===== config.mk =====
export PLATFORM = asap7
export DESIGN_NAME = tpsram_stream_reader_flat
export DESIGN_NICKNAME = d
export VERILOG_FILES = /design/src/rtl/tpsram_stream_reader_if.sv /design/src/rtl/tpsram_stream_reader.sv /design/src/flat_wrapper.sv
export SDC_FILE = /design/constraint.sdc
export NUM_CORES = 1
export LEC_CHECK = 0
export BUFFER_PORTS_ARGS = -buffer_cell BUFx2_ASAP7_75t_R
export CAP_MARGIN = 20
export CORE_UTILIZATION = 30
export CORNER = BC
export CTS_CLUSTER_DIAMETER = 25
export DETAILED_ROUTE_END_ITERATION = 7
export PLACE_DENSITY_LB_ADDON = 0.3
export SYNTH_ARGS = -nofsm -noshare
export SYNTH_HDL_FRONTEND = slang
export SYNTH_SLANG_ARGS = --single-unit

===== constraint.sdc =====
# times in ps, capacitances in fF
create_clock -name clk -period 250 [get_ports clk]
set_input_delay 12.5 -clock clk [delete_from_list [all_inputs] [get_ports clk]]
set_output_delay 12.5 -clock clk [all_outputs]
set_load 0.5 [all_outputs]

===== src/rtl/tpsram_stream_reader_if.sv =====
// SRAM read port and byte stream of the TPSRAM stream reader, bundled as one interface.
// The master modport is the reader side; the slave modport is the SRAM/stream sink side.
interface tpsram_stream_reader_if #(
    parameter int ADDR_W = 6,
    parameter int DATA_W = 8
);
    logic [ADDR_W-1:0] raddr;
    logic              ren;
    logic [DATA_W-1:0] rd;
    logic [DATA_W-1:0] tdata;
    logic              tvalid;
    logic              tready;
    logic              tlast;

    modport master (
        output raddr, ren, tdata, tvalid, tlast,
        input  rd, tready
    );

    modport slave (
        input  raddr, ren, tdata, tvalid, tlast,
        output rd, tready
    );
endinterface


===== src/rtl/tpsram_stream_reader.sv =====
// Streams LEN bytes of the 64x8 two-port SRAM, starting at BASE_ADDR, over a valid/ready link.
// Optional trailing checksum beat is built in when TPSRAM_STREAM_READER_CHECKSUM_EN is defined.
module tpsram_stream_reader #(
    parameter int ADDR_W = 6,
    parameter int DATA_W = 8,
    parameter int LEN_W  = 7
) (
    input  logic              clk,
    input  logic              resetn,
    input  logic              start,
    input  logic [ADDR_W-1:0] base_addr,
    input  logic [LEN_W-1:0]  len,
    output logic              busy,
    output logic              done,
    tpsram_stream_reader_if.master bus
);
    typedef enum logic [1:0] {IDLE, READ, DRAIN, FIN} state_t;

    localparam logic [LEN_W-1:0] DEPTH = LEN_W'(2**ADDR_W);

    state_t            state, state_nxt;
    logic [ADDR_W-1:0] addr_q;
    logic [ADDR_W-1:0] raddr_q;
    logic [LEN_W-1:0]  rd_left;
    logic [LEN_W-1:0]  beats_left;
    logic [LEN_W-1:0]  len_sat;
    logic              ren_q;
    logic              rd_valid;
    logic [DATA_W-1:0] skid [2];
    logic [1:0]        skid_cnt;
    logic [2:0]        buffered_nxt;
    logic              start_ok, issue;
    logic              data_valid, data_pop, last_data, final_beat;
    logic              pop_skid, push, wr_sel;
    logic [DATA_W-1:0] data_head;

    assign len_sat  = (len > DEPTH) ? DEPTH : len;
    assign start_ok = (state == IDLE) && start;

    // The read landing on RD is presented directly when the skid is empty,
    // so a beat can leave the cycle its data arrives.
    assign data_valid = rd_valid || (skid_cnt != 2'd0);
    assign data_head  = (skid_cnt != 2'd0) ? skid[0] : bus.rd;
    assign last_data  = data_valid && (beats_left == LEN_W'(1));
    assign data_pop   = data_valid && bus.tready;

    // Occupancy after this edge counts the beat leaving now; the read on REN
    // becomes the in-flight one.
    assign buffered_nxt = 3'(skid_cnt) + 3'(rd_valid) - 3'(data_pop);
    assign issue        = (state == READ) && ((buffered_nxt + 3'(ren_q)) < 3'd2);

    assign pop_skid = data_pop && (skid_cnt != 2'd0);
    assign push     = rd_valid && !((skid_cnt == 2'd0) && data_pop);
    assign wr_sel   = (skid_cnt == 2'd2) || ((skid_cnt == 2'd1) && !pop_skid);

`ifdef TPSRAM_STREAM_READER_CHECKSUM_EN
    logic              csum_pend;
    logic [DATA_W-1:0] sum;

    assign bus.tvalid = data_valid || csum_pend;
    assign bus.tdata  = csum_pend ? (DATA_W'(0) - sum) : (data_valid ? data_head : '0);
    assign bus.tlast  = csum_pend;
    assign final_beat = csum_pend && bus.tready;

    always_ff @(posedge clk or negedge resetn) begin
        if (!resetn) begin
            csum_pend <= 1'b0;
            sum       <= '0;
        end else if (start_ok) begin
            csum_pend <= (len == '0);
            sum       <= '0;
        end else if (data_pop) begin
            sum <= sum + data_head;
            if (last_data) csum_pend <= 1'b1;
        end else if (final_beat) begin
            csum_pend <= 1'b0;
        end
    end
`else
    assign bus.tvalid = data_valid;
    assign bus.tdata  = data_valid ? data_head : '0;
    assign bus.tlast  = last_data;
    assign final_beat = data_pop && last_data;
`endif

    assign bus.ren   = ren_q;
    assign bus.raddr = raddr_q;
    assign busy      = (state == READ) || (state == DRAIN);
    assign done      = (state == FIN);

    // NOTE: sequential state uses non-blocking assignments so every register
    // samples pre-edge values regardless of statement order.
    always_ff @(posedge clk or negedge resetn) begin
        if (!resetn) state <= IDLE;
        else         state <= state_nxt;
    end

    // NOTE: next state is defaulted before the case so no path infers a latch.
    always_comb begin
        state_nxt = state;
        unique case (state)
            IDLE: if (start) begin
`ifdef TPSRAM_STREAM_READER_CHECKSUM_EN
                state_nxt = (len == '0) ? DRAIN : READ;
`else
                state_nxt = (len == '0) ? FIN : READ;
`endif
            end
            READ:  if (issue && (rd_left == LEN_W'(1))) state_nxt = DRAIN;
            DRAIN: if (final_beat) state_nxt = FIN;
            FIN:   state_nxt = IDLE;
            default: state_nxt = IDLE;
        endcase
    end

    always_ff @(posedge clk or negedge resetn) begin
        if (!resetn) begin
            addr_q     <= '0;
            raddr_q    <= '0;
            rd_left    <= '0;
            beats_left <= '0;
            ren_q      <= 1'b0;
            rd_valid   <= 1'b0;
            skid_cnt   <= 2'd0;
        end else begin
            ren_q    <= issue;
            rd_valid <= ren_q;
            skid_cnt <= skid_cnt + 2'(push) - 2'(pop_skid);
            if (start_ok) begin
                addr_q     <= base_addr;
                rd_left    <= len_sat;
                beats_left <= len_sat;
            end else begin
                if (issue) begin
                    raddr_q <= addr_q;
                    addr_q  <= addr_q + ADDR_W'(1);
                    rd_left <= rd_left - LEN_W'(1);
                end
                if (data_pop) beats_left <= beats_left - LEN_W'(1);
            end
        end
    end

    // NOTE: skid entries carry no reset; skid_cnt alone says which are valid.
    always_ff @(posedge clk) begin
        if (pop_skid) skid[0] <= skid[1];
        if (push)     skid[wr_sel] <= bus.rd;
    end
endmodule


===== src/flat_wrapper.sv =====
// flat-port wrapper written by rule: the top's interface ports become plain ports
module tpsram_stream_reader_flat 
#(
    parameter int ADDR_W = 6,
    parameter int DATA_W = 8,
    parameter int LEN_W  = 7
)
  (clk, resetn, start, base_addr, len, busy, done, bus_raddr, bus_ren, bus_tdata, bus_tvalid, bus_tlast, bus_rd, bus_tready);
  tpsram_stream_reader_if #(.ADDR_W(ADDR_W), .DATA_W(DATA_W)) bus_i ();
  input  logic clk;
  input  logic resetn;
  input  logic start;
  input  logic [ADDR_W-1:0] base_addr;
  input  logic [LEN_W-1:0] len;
  output logic busy;
  output logic done;
  output wire logic [$bits(bus_i.raddr)-1:0] bus_raddr;
  output wire logic [$bits(bus_i.ren)-1:0] bus_ren;
  output wire logic [$bits(bus_i.tdata)-1:0] bus_tdata;
  output wire logic [$bits(bus_i.tvalid)-1:0] bus_tvalid;
  output wire logic [$bits(bus_i.tlast)-1:0] bus_tlast;
  input wire logic [$bits(bus_i.rd)-1:0] bus_rd;
  input wire logic [$bits(bus_i.tready)-1:0] bus_tready;
  assign bus_raddr = bus_i.raddr;
  assign bus_ren = bus_i.ren;
  assign bus_tdata = bus_i.tdata;
  assign bus_tvalid = bus_i.tvalid;
  assign bus_tlast = bus_i.tlast;
  assign bus_i.rd = bus_rd;
  assign bus_i.tready = bus_tready;
  tpsram_stream_reader #(.ADDR_W(ADDR_W), .DATA_W(DATA_W), .LEN_W(LEN_W)) u_core (.clk(clk), .resetn(resetn), .start(start), .base_addr(base_addr), .len(len), .busy(busy), .done(done), .bus(bus_i));
endmodule

======== Yosys cells after proc, flatten, opt, wreduce, memory -nomap -nowiden ========
Memories as Yosys holds them, arrays and structs flattened.
Index checks and enable logic that the tools add are counted.
word-level totals
  bits in registers ....................... 32
  bits in writable memories ............... 16
  bits of input ports ..................... 25
  output and inout bits ................... 19
  logic and storage cells ................. 71
  memories ................................ 1
memories
  memory       depth  bits a word  rd ports  clocked after Yosys merged registers in  write ports  line                        text
  u_core.skid  2      8            2         0                                        2            tpsram_stream_reader.sv:29  logic [DATA_W-1:0] skid [2];
operators by class
  $add $sub $neg .......................... 8
  magnitude comparators ................... 2
  equal/unequal tests ..................... 10
  mux-type cells .......................... 18
  bitwise logic cells ..................... 1
  reductions and logical operators ........ 23
operators by type and width
  operator                                                                      number
  7-bit two-way mux                                                             5
  8-bit two-way mux                                                             2
  7-bit by 1-bit equality test with 1-bit output, second input constant         2
  7-bit by 1-bit subtractor with 7-bit output, second input constant            2
  6-bit two-way mux                                                             2
  1-bit logical AND                                                             10
  2-bit two-way mux                                                             4
  2-bit one-hot mux with 4 select lines                                         1
  7-bit greater-than comparator, second input constant                          1
  7-bit zero test                                                               1
  6-bit by 1-bit adder with 6-bit output, second input constant                 1
  2-bit equality test, second input constant                                    3
  2-bit nonzero test                                                            3
  2-bit by 1-bit equality test with 1-bit output, second input constant         2
  2-bit zero test                                                               2
  1-bit two-way mux                                                             4
  2-bit != test, second input constant                                          2
  2-bit by 1-bit adder with 3-bit output                                        1
  3-bit by 1-bit adder with 3-bit output                                        1
  1-bit logical OR                                                              3
  3-bit by 2-bit less-than comparator with 1-bit output, second input constant  1
  3-bit AND reduction                                                           1
  3-bit by 1-bit subtractor with 3-bit output                                   1
  2-bit by 1-bit adder with 2-bit output                                        1
  other kinds (5)                                                               6

======== Longest topological paths before layout ========
Gate-level depths: netlist of the first run.
  depth in word-level cells ............... 10
  gate-level depth with buffers ........... 8
  mapped depth without buffers ............ 6

======== Worst setup path after synthesis of the first run ========
Ideal clock, no wire load.
  kind .................................... register to register
  from .................................... register u_core.skid_cnt[1]
  to ...................................... register u_core.addr_q[2]
  library setup time ...................... 14.8 ps
  arrival time ............................ 193.7 ps
  required time ........................... 235.2 ps
  setup slack ............................. 41.5 ps
  stages on the path, launching flop included .. 9
  path buffers ............................ 2
  period minus slack after synthesis ...... 208.5 ps
  cells stage by stage .................... DFFASRHQNx1 > BUFx6f > OA211x2 > AO21x2 > OAI21x1 > INVx3 > BUFx6f > NAND2x1 > OA211x2
on the way
  longest elaborated chain between the ends .. 8
  elaborated cells between the ends (all ways) .. 9
  classes of those cells .................. add/sub (3); order compare (1); reduce/logical (5)
RTL lines
  what                                                                                            line                         text
  start, declared                                                                                 tpsram_stream_reader.sv:30   logic [1:0] skid_cnt;
  start signal, assigned                                                                          tpsram_stream_reader.sv:128  skid_cnt <= skid_cnt + 2'(push) - 2'(pop_skid);
  parallel branches: the longest is 3 deep, another holds 2-bit by 1-bit adder with 3-bit output  n/a
  3-bit by 1-bit subtractor with 3-bit output *                                                   tpsram_stream_reader.sv:49   assign buffered_nxt = 3'(skid_cnt) + 3'(rd_valid) - 3'(data_pop);
  3-bit by 1-bit adder with 3-bit output *                                                        tpsram_stream_reader.sv:50   assign issue = (state == READ) && ((buffered_nxt + 3'(ren_q)) < 3'd2);
  3-bit by 2-bit less-than comparator with 1-bit output *                                         tpsram_stream_reader.sv:50
  1-bit logical AND *                                                                             tpsram_stream_reader.sv:50
  2-bit nonzero test (no line) *                                                                  n/a
  end signal, assigned                                                                            tpsram_stream_reader.sv:130  addr_q <= base_addr;
  end signal, assigned                                                                            tpsram_stream_reader.sv:136  addr_q <= addr_q + ADDR_W'(1);
  end, declared                                                                                   tpsram_stream_reader.sv:22   logic [ADDR_W-1:0] addr_q;
Mark *: on every way between the ends.
A chain may end at the register's enable or synchronous reset.

======== Final worst setup path of the first run ========
  from .................................... register u_core.skid_cnt[1]
  to ...................................... register u_core.addr_q[5]
The elaborated chain is that of the path after synthesis.

==> flow_summary.yaml, run 1 <==
detailed_routing:
  finalWirelength_um: 802
  vias: 3042
  dr.pass1.iters: 4
  ant_nets: 0
  drt_iter0_drc: 58
  route.m4.wl_um: 50
  viasPerCell: 6.311
  drcViolationCount: 0
  m2Wirelength_um: 314
  routed-wl-m3_um: 395
  wl_per_cell_um: 1.664
finish:
  syn2layout_area_growth_pct: 24.21
  diodes: 0
  stdcell_count: 482
  drive_gt1_share_pct: 37.94
  nets: 422
critical_path:
  slowest_delay_ps: 58
  cp_max_fo: 22
  path_cells: "BUFx3 > AO21x1 > AO21x2 > OAI21x1 > INVx3 > OR3x1 > OA211x2"
  arrival_ps: 256
  slowest_stage: "DFFASRHQNx1"
  endpoint_kind: "flop"
  crit_type: "reg2reg"
  critPathLaunchType: "flop"
  required_ps: 289
hold_path:
  hold_path_class: "in2reg"
place:
  gp_congestion: 0.5092
  io_buffers: 43
  hpwlAfterDp_um: 564.2
  dp.cells: 440
synthesis:
  synth_xor_area_share_pct: 4.435
  yosys_warnings: 1
  synth_comb_area_leader: "compound AO/OA/AOI/OAI gates"
  synth_simple_gate_area_share_pct: 20.28
  synth-main-ff-cell: "DFFASRHQNx1"
  synth_fa_ha_area_share_pct: 0.3272
  synth_compound_area_share_pct: 25.01
  syn_area_um2: 40.11
  synth_top_area_share_pct: 30.24
  ys_types: 36
  yosysTopAreaCell: "DFFASRHQNx1"
  ys_top_cells_by_area: "DFFASRHQNx1, DFFHQNx1, AO21x1"
  synth_async_sr_flop_share_pct: 66.67
  ys_seq_area_share_pct: 41.88
  syn_area_per_cell_um2: 0.1374
  netlist_instances: 292
  ys_ff_latch: 48
sta:
  worst_pin_slew_ps: 105.5
  period_needed_ps: 216.2
  hold_viol_final: 0
  finalSetupViolCount: 0
  holdWs_ps: 1.857
  tns_ps: 0
  fmax_mhz: 4625
  fin_crit_sh_pct: 86.49
  rsz0062_at_grt: "false"
  relSlewSlack_pct: 67.05
  slew_violations: 0
  skew_ps: 3.238
cts:
  cts_setup_buffers: 0
  clk_pin_slew_worst_paths_ps: 21
  clockBufferDepth: 2
  htreeDepth: 2
  cts_repair_resize_count: 0
  postCtsHoldBufs: 34
  clkSinkCount: 48
  cts_buffers: 5
  cts_tree: "built"
  clock_latency_ps: 44
  cts_root_buf: "BUFx4"
global_routing:
  grt_max_degree: 33
  grt.overflow.total: 0
  grt_pass1_vias: 3003
  grt_pass1_wl_mm: 1.341
  gr-usage-all-layers_pct: 5.654
power_and_ir_drop:
  power.leakage_nw: 25.06
  p_comb_share_pct: 54.6
  p_sw_uw: 712.6
  clkPwrFrac_pct: 10.4
  power_density_nw_per_um2: 38440
  switching_share_pct: 37.21
  seq_power_share_pct: 35.0
  max-vdd-ir-drop_mv: 7.360
  p_int_mw: 1.202
floorplan:
  ioPinCount: 44
  rows: 42
  core-area_um2: 130.4
  dieArea_um2: 183.9
  die_x_um: 13.56
  die_h_um: 13.56
  start_util_pct: 30.75
outcome:
  status: "complete, no violations"
job:
  maxCapViolCount: 0
cell families after synthesis:
group,Yosys count
simple gates,87
flops,48
xor+xnor,11
fa+ha+maj,1
buf+inv,55
compound gates,89
other cells,1
state kept, by name, indices dropped and copies added (netlist names):
name               count
u_core.skid           16
u_core.beats_left      7
u_core.rd_left         7
u_core.addr_q          6
u_core.bus.raddr       6
u_core.skid_cnt        2
u_core.state           2
u_core.bus.ren         1
u_core.rd_valid        1
metrics by stage:
step | setup WS [ps] | util (%) | cell area [um^2] | power [mW]
global placement | 39.40 | 35.49 | 46.29 | 1.712
CTS | 32.71 | 38.20 | 49.82 | 1.926
finish | 33.79 | 38.20 | 49.82 | 1.915
detailed placement | 37.29 | 35.49 | 46.29 | 1.716
global route | 24.64 | 38.20 | 49.82 | 1.998
floorplan | 41.50 | - | 41.47 | 1.552
final cells by class:
cell class	count	area, um^2
fill	667	80.61
multi-input combinational	188	20.08
sequential	48	16.80
timing repair buffer	87	6.488
tap	84	2.449
inverter	35	1.560
tie	32	1.400
clock buffer	6	0.9477
clock inverter	2	0.1021
placed cells by master (no fill, tap or decap), types with 2 or more instances in the layout:
cell	synthesis	routed
INVx1	34	35
OR4x1	3	3
XNOR2x2	7	7
OR3x1	9	9
AO21x1	32	32
AO32x1	3	3
AOI211x1	9	9
NAND3x1	3	3
DFFHQNx1	16	16
TIEHIx1	1	32
AND4x1	7	7
OA21x2	20	20
XOR2x2	3	3
NAND2x1	21	21
NOR2x1	2	2
BUFx2	16	77
AND2x2	11	11
AND3x1	27	27
OA211x2	9	9
AO22x1	3	3
BUFx3	2	10
AO31x2	2	2
DFFASRHQNx1	32	32
OAI21x1	4	4
OR5x1	2	2
AOI21x1	3	3
BUFx4	0	5
per-layer routing:
metal  global-route usage (%)  up-vias  part of all wire [%]
M7                          0        -                     0
M3                      11.29      129                    49
M6                          0        0                     0
M2                      12.64     1681                    39
M1                          -     1189                     -
M5                      2.320        0                   5.1
M4                      1.406       43                   6.2
Yosys cell counts, types with 2 or more instances:
library cell	n
NOR2x1	2
BUFx6f	2
AO22x1	3
AO32x1	3
XNOR2x2	7
AO21x1	32
NAND3x1	3
AOI21x1	3
OR4x1	3
OA211x2	9
INVx1	34
OR3x1	9
BUFx2	16
OAI21x1	4
NAND2x1	21
OR5x1	2
DFFHQNx1	16
OA21x2	20
AND2x2	11
BUFx3	2
AND4x1	7
AO31x2	2
AND3x1	27
AOI211x1	9
XOR2x2	3
DFFASRHQNx1	32
worst paths after layout:
| check | from | endpoint | slack, ps | depth (start not counted) |
|---|---|---|---|---|
| setup / recovery | u_core.skid_cnt[1] | u_core.addr_q[5] | 34 | 7 |
| hold / removal | len[6] | u_core.beats_left[6] | 2 | 4 |
| setup reg to reg | u_core.skid_cnt[1] | u_core.addr_q[5] | 34 | 7 |
| hold reg to reg | u_core.bus.ren | u_core.rd_valid | 43 | 1 |
| max in group asynchronous | resetn | u_core.bus.raddr[5] | 222 | 3 |
| min in group asynchronous | resetn | u_core.addr_q[2] | 9 | 3 |
power groups by stage:
stage	logic (mW)	clock network, mW	registers, mW
2_1_floorplan	0.919	0	0.634
4_1_cts	1.05	0.204	0.671
3_3_place_gp	1.03	0	0.680
6_report	1.04	0.200	0.670
3_5_place_dp	1.04	0	0.681
5_1_grt	1.10	0.213	0.683
worst max-delay path: cells and delay by family, from the launching register on:
family	cells	cell delay, ps
compound gates	4	80
buf+inv	2	46
flops	1	58
simple gates	1	26
Power figures use the tool's default switching activity.
==> inputs of run 2 (changes only) <==
Settings changed: HOLD_SLACK_MARGIN set to 2.0, RECOVER_POWER set to 50.
==> run 2 against run 1 <==
- final cell count increased by 0.21%
- largest power group unchanged
- power decreased by 0.15%
- design area about the same
- fmax decreased by 1.7%
- routed wire length decreased by 0.12%
- global-route usage about the same
- critical endpoint unchanged
- sequential cell count unchanged
==> flow_summary.yaml, run 2 (synthesis results as in run 1) <==
finish:
  fin_util_pct: 38.22
  nets: 423
  stdcell_area_um2: 49.85
  stdcell_count: 483
  largest_reg_flops: 16
  drive_gt1_share_pct: 38.10
  fillerInstances: 668
  syn2layout_area_growth_pct: 24.28
  mostFrequentLayoutCells: "BUFx2, INVx1, AO21x1, DFFASRHQNx1, TIEHIx1"
  top_regs: "u_core.skid (16), u_core.beats_left (7), u_core.rd_left (7)"
  top_register: "u_core.skid"
  diodes: 0
  final_common_cell: "BUFx2"
  seq_area_um2: 16.80
  multiInputGateArea_um2: 20.08
cts:
  cts_tree: "built"
  cts_setup_buffers: 0
  cts_root_buf: "BUFx4"
  htreeDepth: 2
  postCtsHoldBufs: 35
  clk_pin_slew_worst_paths_ps: 21
  clockBufferDepth: 2
  cts_buffers: 5
  cts_repair_resize_count: 0
  clkSinkCount: 48
  clock_latency_ps: 44
place:
  io_buffers: 43
  hpwlAfterDp_um: 564.2
  gp_congestion: 0.5092
  place_ws_ps: 37.29
  dp.cells: 440
  place_area_um2: 46.29
global_routing:
  gr-usage-all-layers_pct: 5.658
  grt_max_degree: 33
  grt_pass1_wl_mm: 1.344
  grt_pass1_vias: 3010
  grt.overflow.total: 0
sta:
  setup_ws_ps: 30.10
  fmax_mhz: 4548
  rsz0062_at_grt: "false"
  slew_violations: 0
  worst_pin_slew_ps: 104.8
  period_needed_ps: 219.9
  fin_crit_sh_pct: 87.96
  relSlewSlack_pct: 67.24
  skew_ps: 3.243
  finalSetupViolCount: 0
  tns_ps: 0
  holdWs_ps: 4.445
  hold_viol_final: 0
detailed_routing:
  viasPerCell: 6.296
  drcViolationCount: 0
  vias: 3041
  finalWirelength_um: 801
  dr.pass1.iters: 4
  drt_iter0_drc: 60
  wl_per_cell_um: 1.658
  ant_nets: 0
critical_path:
  crit_type: "reg2reg"
  cp_max_fo: 22
  path_cells: "BUFx2 > AO21x1 > AO21x2 > OAI21x1 > INVx3 > OR3x1 > OA211x2"
  required_ps: 289
  arrival_ps: 259
  endpoint_kind: "flop"
  critPathLaunchType: "flop"
  slowest_delay_ps: 57
  slowest_stage: "DFFASRHQNx1"
floorplan:
  rows: 42
  ioPinCount: 44
  core-area_um2: 130.4
  start_util_pct: 30.75
  dieArea_um2: 183.9
  die_h_um: 13.56
  die_x_um: 13.56
job:
  maxCapViolCount: 0
power_and_ir_drop:
  power.leakage_nw: 25.01
  max-vdd-ir-drop_mv: 7.366
  power_density_nw_per_um2: 38360
  p_total_mw: 1.912
outcome:
  status: "complete, no violations"
hold_path:
  hold_path_class: "in2reg"
run 2: cell types whose count changed in the layout (fill, tap and decap cells not counted), sizes merged:
cell and delta:
BUF +1
run 2: worst max-delay path, delay by kind of cell (launching register included):
family,cells,cell delay (ps)
AO/OA/AOI/OAI,4,81
buffers and inverters,2,49
flip-flops,1,57
AND/OR/NAND/NOR,1,26
run 2: cell type report:
class                           instances  share of cell area (%)
Tie cell                               32                   2.808
Tap cell                               84                   4.914
Sequential cell                        48                   33.69
Clock inverter                          2                  0.2047
Multi-Input combinational cell        188                   40.28
Clock buffer                            6                   1.901
Timing Repair Buffer                   88                   13.07
Inverter                               35                   3.130
run 2: report_power, final:
part,switching (mW),leakage (nW),internal (mW)
logic,0.473,18.1,0.569
registers,0.143,6.04,0.527
clock network,0.0963,0.886,0.104
run 2: worst paths after layout:
kind                            slack, ps                   to  cells after the start               start
worst min-delay path                    4     u_core.addr_q[0]                      4        base_addr[0]
max in group asynchronous             222  u_core.bus.raddr[5]                      3              resetn
min in group asynchronous               8    u_core.rd_left[5]                      3              resetn
worst min register to register         43      u_core.rd_valid                      1      u_core.bus.ren
worst max-delay path                   30     u_core.addr_q[5]                      7  u_core.skid_cnt[1]
worst max register to register         30     u_core.addr_q[5]                      7  u_core.skid_cnt[1]
run 2: metal layers:
metal  track usage [%]  up-vias  wire [um]
M5               2.320        0         42
M2               12.56     1680        315
M4               1.516       45         48
M7                   0        -          0
M3               11.29      125        395
M6                   0        0          0
M1                   -     1191          -
==> inputs of run 3 (changes only) <==
Settings changed: CTS_BUF_LIST set to BUFx4_ASAP7_75t_R BUFx8_ASAP7_75t_R BUFx16f_ASAP7_75t_R.
==> run 3 against run 2 <==
- combinational power hardly changed
- design area is 0.23% lower
- fmax about the same
- via count unchanged
- power fell by 0.90%
- worst hold slack is essentially flat
- routed wire length unchanged
- register-to-register slack hardly changed
- final cell count stayed put
- clock skew unchanged
- die area unchanged
- sequential cell count unchanged
- critical path type unchanged
- highest routed layer unchanged
==> flow_summary.yaml, run 3 (synthesis results as in run 1) <==
finish:
  drive_gt1_share_pct: 38.10
  mostFrequentLayoutCells: "BUFx2, INVx1, AO21x1, DFFASRHQNx1, TIEHIx1"
  top_register: "u_core.skid"
  largest_reg_flops: 16
  syn2layout_area_growth_pct: 23.99
  diodes: 0
  top_regs: "u_core.skid (16), u_core.beats_left (7), u_core.rd_left (7)"
  nets: 423
  final_common_cell: "BUFx2"
cts:
  cts_buffers: 5
  cts_tree: "built"
  clk_pin_slew_worst_paths_ps: 21
  clkSinkCount: 48
  cts_repair_resize_count: 0
  htreeDepth: 2
  cts_root_buf: "BUFx4"
  cts_setup_buffers: 0
  clockBufferDepth: 2
  clock_latency_ps: 44
power_and_ir_drop:
  seq_power_share_pct: 35.4
  p_comb_share_pct: 55.0
  max-vdd-ir-drop_mv: 6.802
  p_sw_uw: 712.7
  p_int_mw: 1.182
  p_total_mw: 1.895
  power.leakage_nw: 24.88
  switching_share_pct: 37.61
  power_density_nw_per_um2: 38100
  clkPwrFrac_pct: 9.6
detailed_routing:
  routed-wl-m3_um: 395
  finalWirelength_um: 801
  wl_per_cell_um: 1.658
  drt_iter0_drc: 60
  drcViolationCount: 0
  dr.pass1.iters: 4
  route.m4.wl_um: 48
  viasPerCell: 6.296
  vias: 3041
  m2Wirelength_um: 315
  ant_nets: 0
critical_path:
  required_ps: 289
  endpoint_kind: "flop"
  critPathLaunchType: "flop"
  arrival_ps: 259
  cp_max_fo: 22
  cp_top_family: "compound AO/OA/AOI/OAI gates"
  path_cells: "BUFx2 > AO21x1 > AO21x2 > OAI21x1 > INVx3 > OR3x1 > OA211x2"
  slowest_delay_ps: 57
  slowest_stage: "DFFASRHQNx1"
  crit_type: "reg2reg"
  path_buf_inv: 2
sta:
  period_needed_ps: 219.9
  rsz0062_at_grt: "false"
  slew_violations: 0
  fmax_mhz: 4548
  tns_ps: 0
  skew_ps: 3.243
  finalSetupViolCount: 0
  hold_viol_final: 0
  fin_crit_sh_pct: 87.96
  relSlewSlack_pct: 67.24
  worst_pin_slew_ps: 104.8
floorplan:
  rows: 42
  die_h_um: 13.56
  die_x_um: 13.56
  ioPinCount: 44
  core-area_um2: 130.4
  start_util_pct: 30.75
  dieArea_um2: 183.9
global_routing:
  grt_pass1_wl_mm: 1.344
  grt_pass1_vias: 3010
  gr-usage-all-layers_pct: 5.658
  grt_max_degree: 33
  grt.overflow.total: 0
job:
  maxCapViolCount: 0
place:
  gp_congestion: 0.5092
  io_buffers: 43
  hpwlAfterDp_um: 564.2
outcome:
  status: "complete, no violations"
hold_path:
  hold_path_class: "in2reg"
## run 3: final timing paths
check	from	to	slack [ps]	cells past startpoint
setup / recovery	u_core.skid_cnt[1]	u_core.addr_q[5]	30	7
hold / removal	base_addr[0]	u_core.addr_q[0]	4	4
setup reg to reg	u_core.skid_cnt[1]	u_core.addr_q[5]	30	7
hold reg to reg	u_core.bus.ren	u_core.rd_valid	43	1
max in group asynchronous	resetn	u_core.bus.raddr[5]	222	3
min in group asynchronous	resetn	u_core.rd_left[5]	8	3
## run 3: layout make-up
class,count,area [um^2]
clock buffer,6,0.8311
fill,669,80.70
inverter,35,1.560
sequential,48,16.80
tap,84,2.449
timing repair buffer,88,6.517
multi-input combinational,188,20.08
clock inverter,2,0.1021
tie,32,1.400
## run 3: worst register-to-register path: cells and delay by family (launching register included)
kind | cells | stage delay (ps)
AO/OA/AOI/OAI | 4 | 82
buffers and inverters | 2 | 49
flip-flops | 1 | 57
AND/OR/NAND/NOR | 1 | 28
## run 3: timing repair
action | in CTS | in global routing
hold buffers | 35 | 0
setup endpoints to repair | 0 | 0
endpoints found under the hold margin | 63 | 0
## run 3: power by group through the flow
stage | Clock, mW | Combinational (mW) | Sequential (mW)
2_1_floorplan | 0 | 0.919 | 0.634
3_3_place_gp | 0 | 1.03 | 0.680
3_5_place_dp | 0 | 1.04 | 0.681
4_1_cts | 0.187 | 1.05 | 0.671
5_1_grt | 0.195 | 1.10 | 0.683
6_report | 0.183 | 1.04 | 0.670
## run 3: per-layer routing
layer	track usage (%)	part of all wire (%)
M2	12.56	39
M3	11.29	49
M4	1.516	6.0
M5	2.320	5.2
M6	0	0
M7	0	0
## run 3: metrics by stage
stage	hold WS, ps	setup WS [ps]	utilization, %	cell area, um^2	instances
after floorplan	-4.404	41.50	-	41.47	323
after global placement	29.36	39.40	35.49	46.29	440
after detailed placement	29.62	37.29	35.49	46.29	440
after CTS	2.481	32.71	38.16	49.78	483
after global routing	2.410	20.78	38.13	49.73	483
final	4.457	30.10	38.13	49.73	483
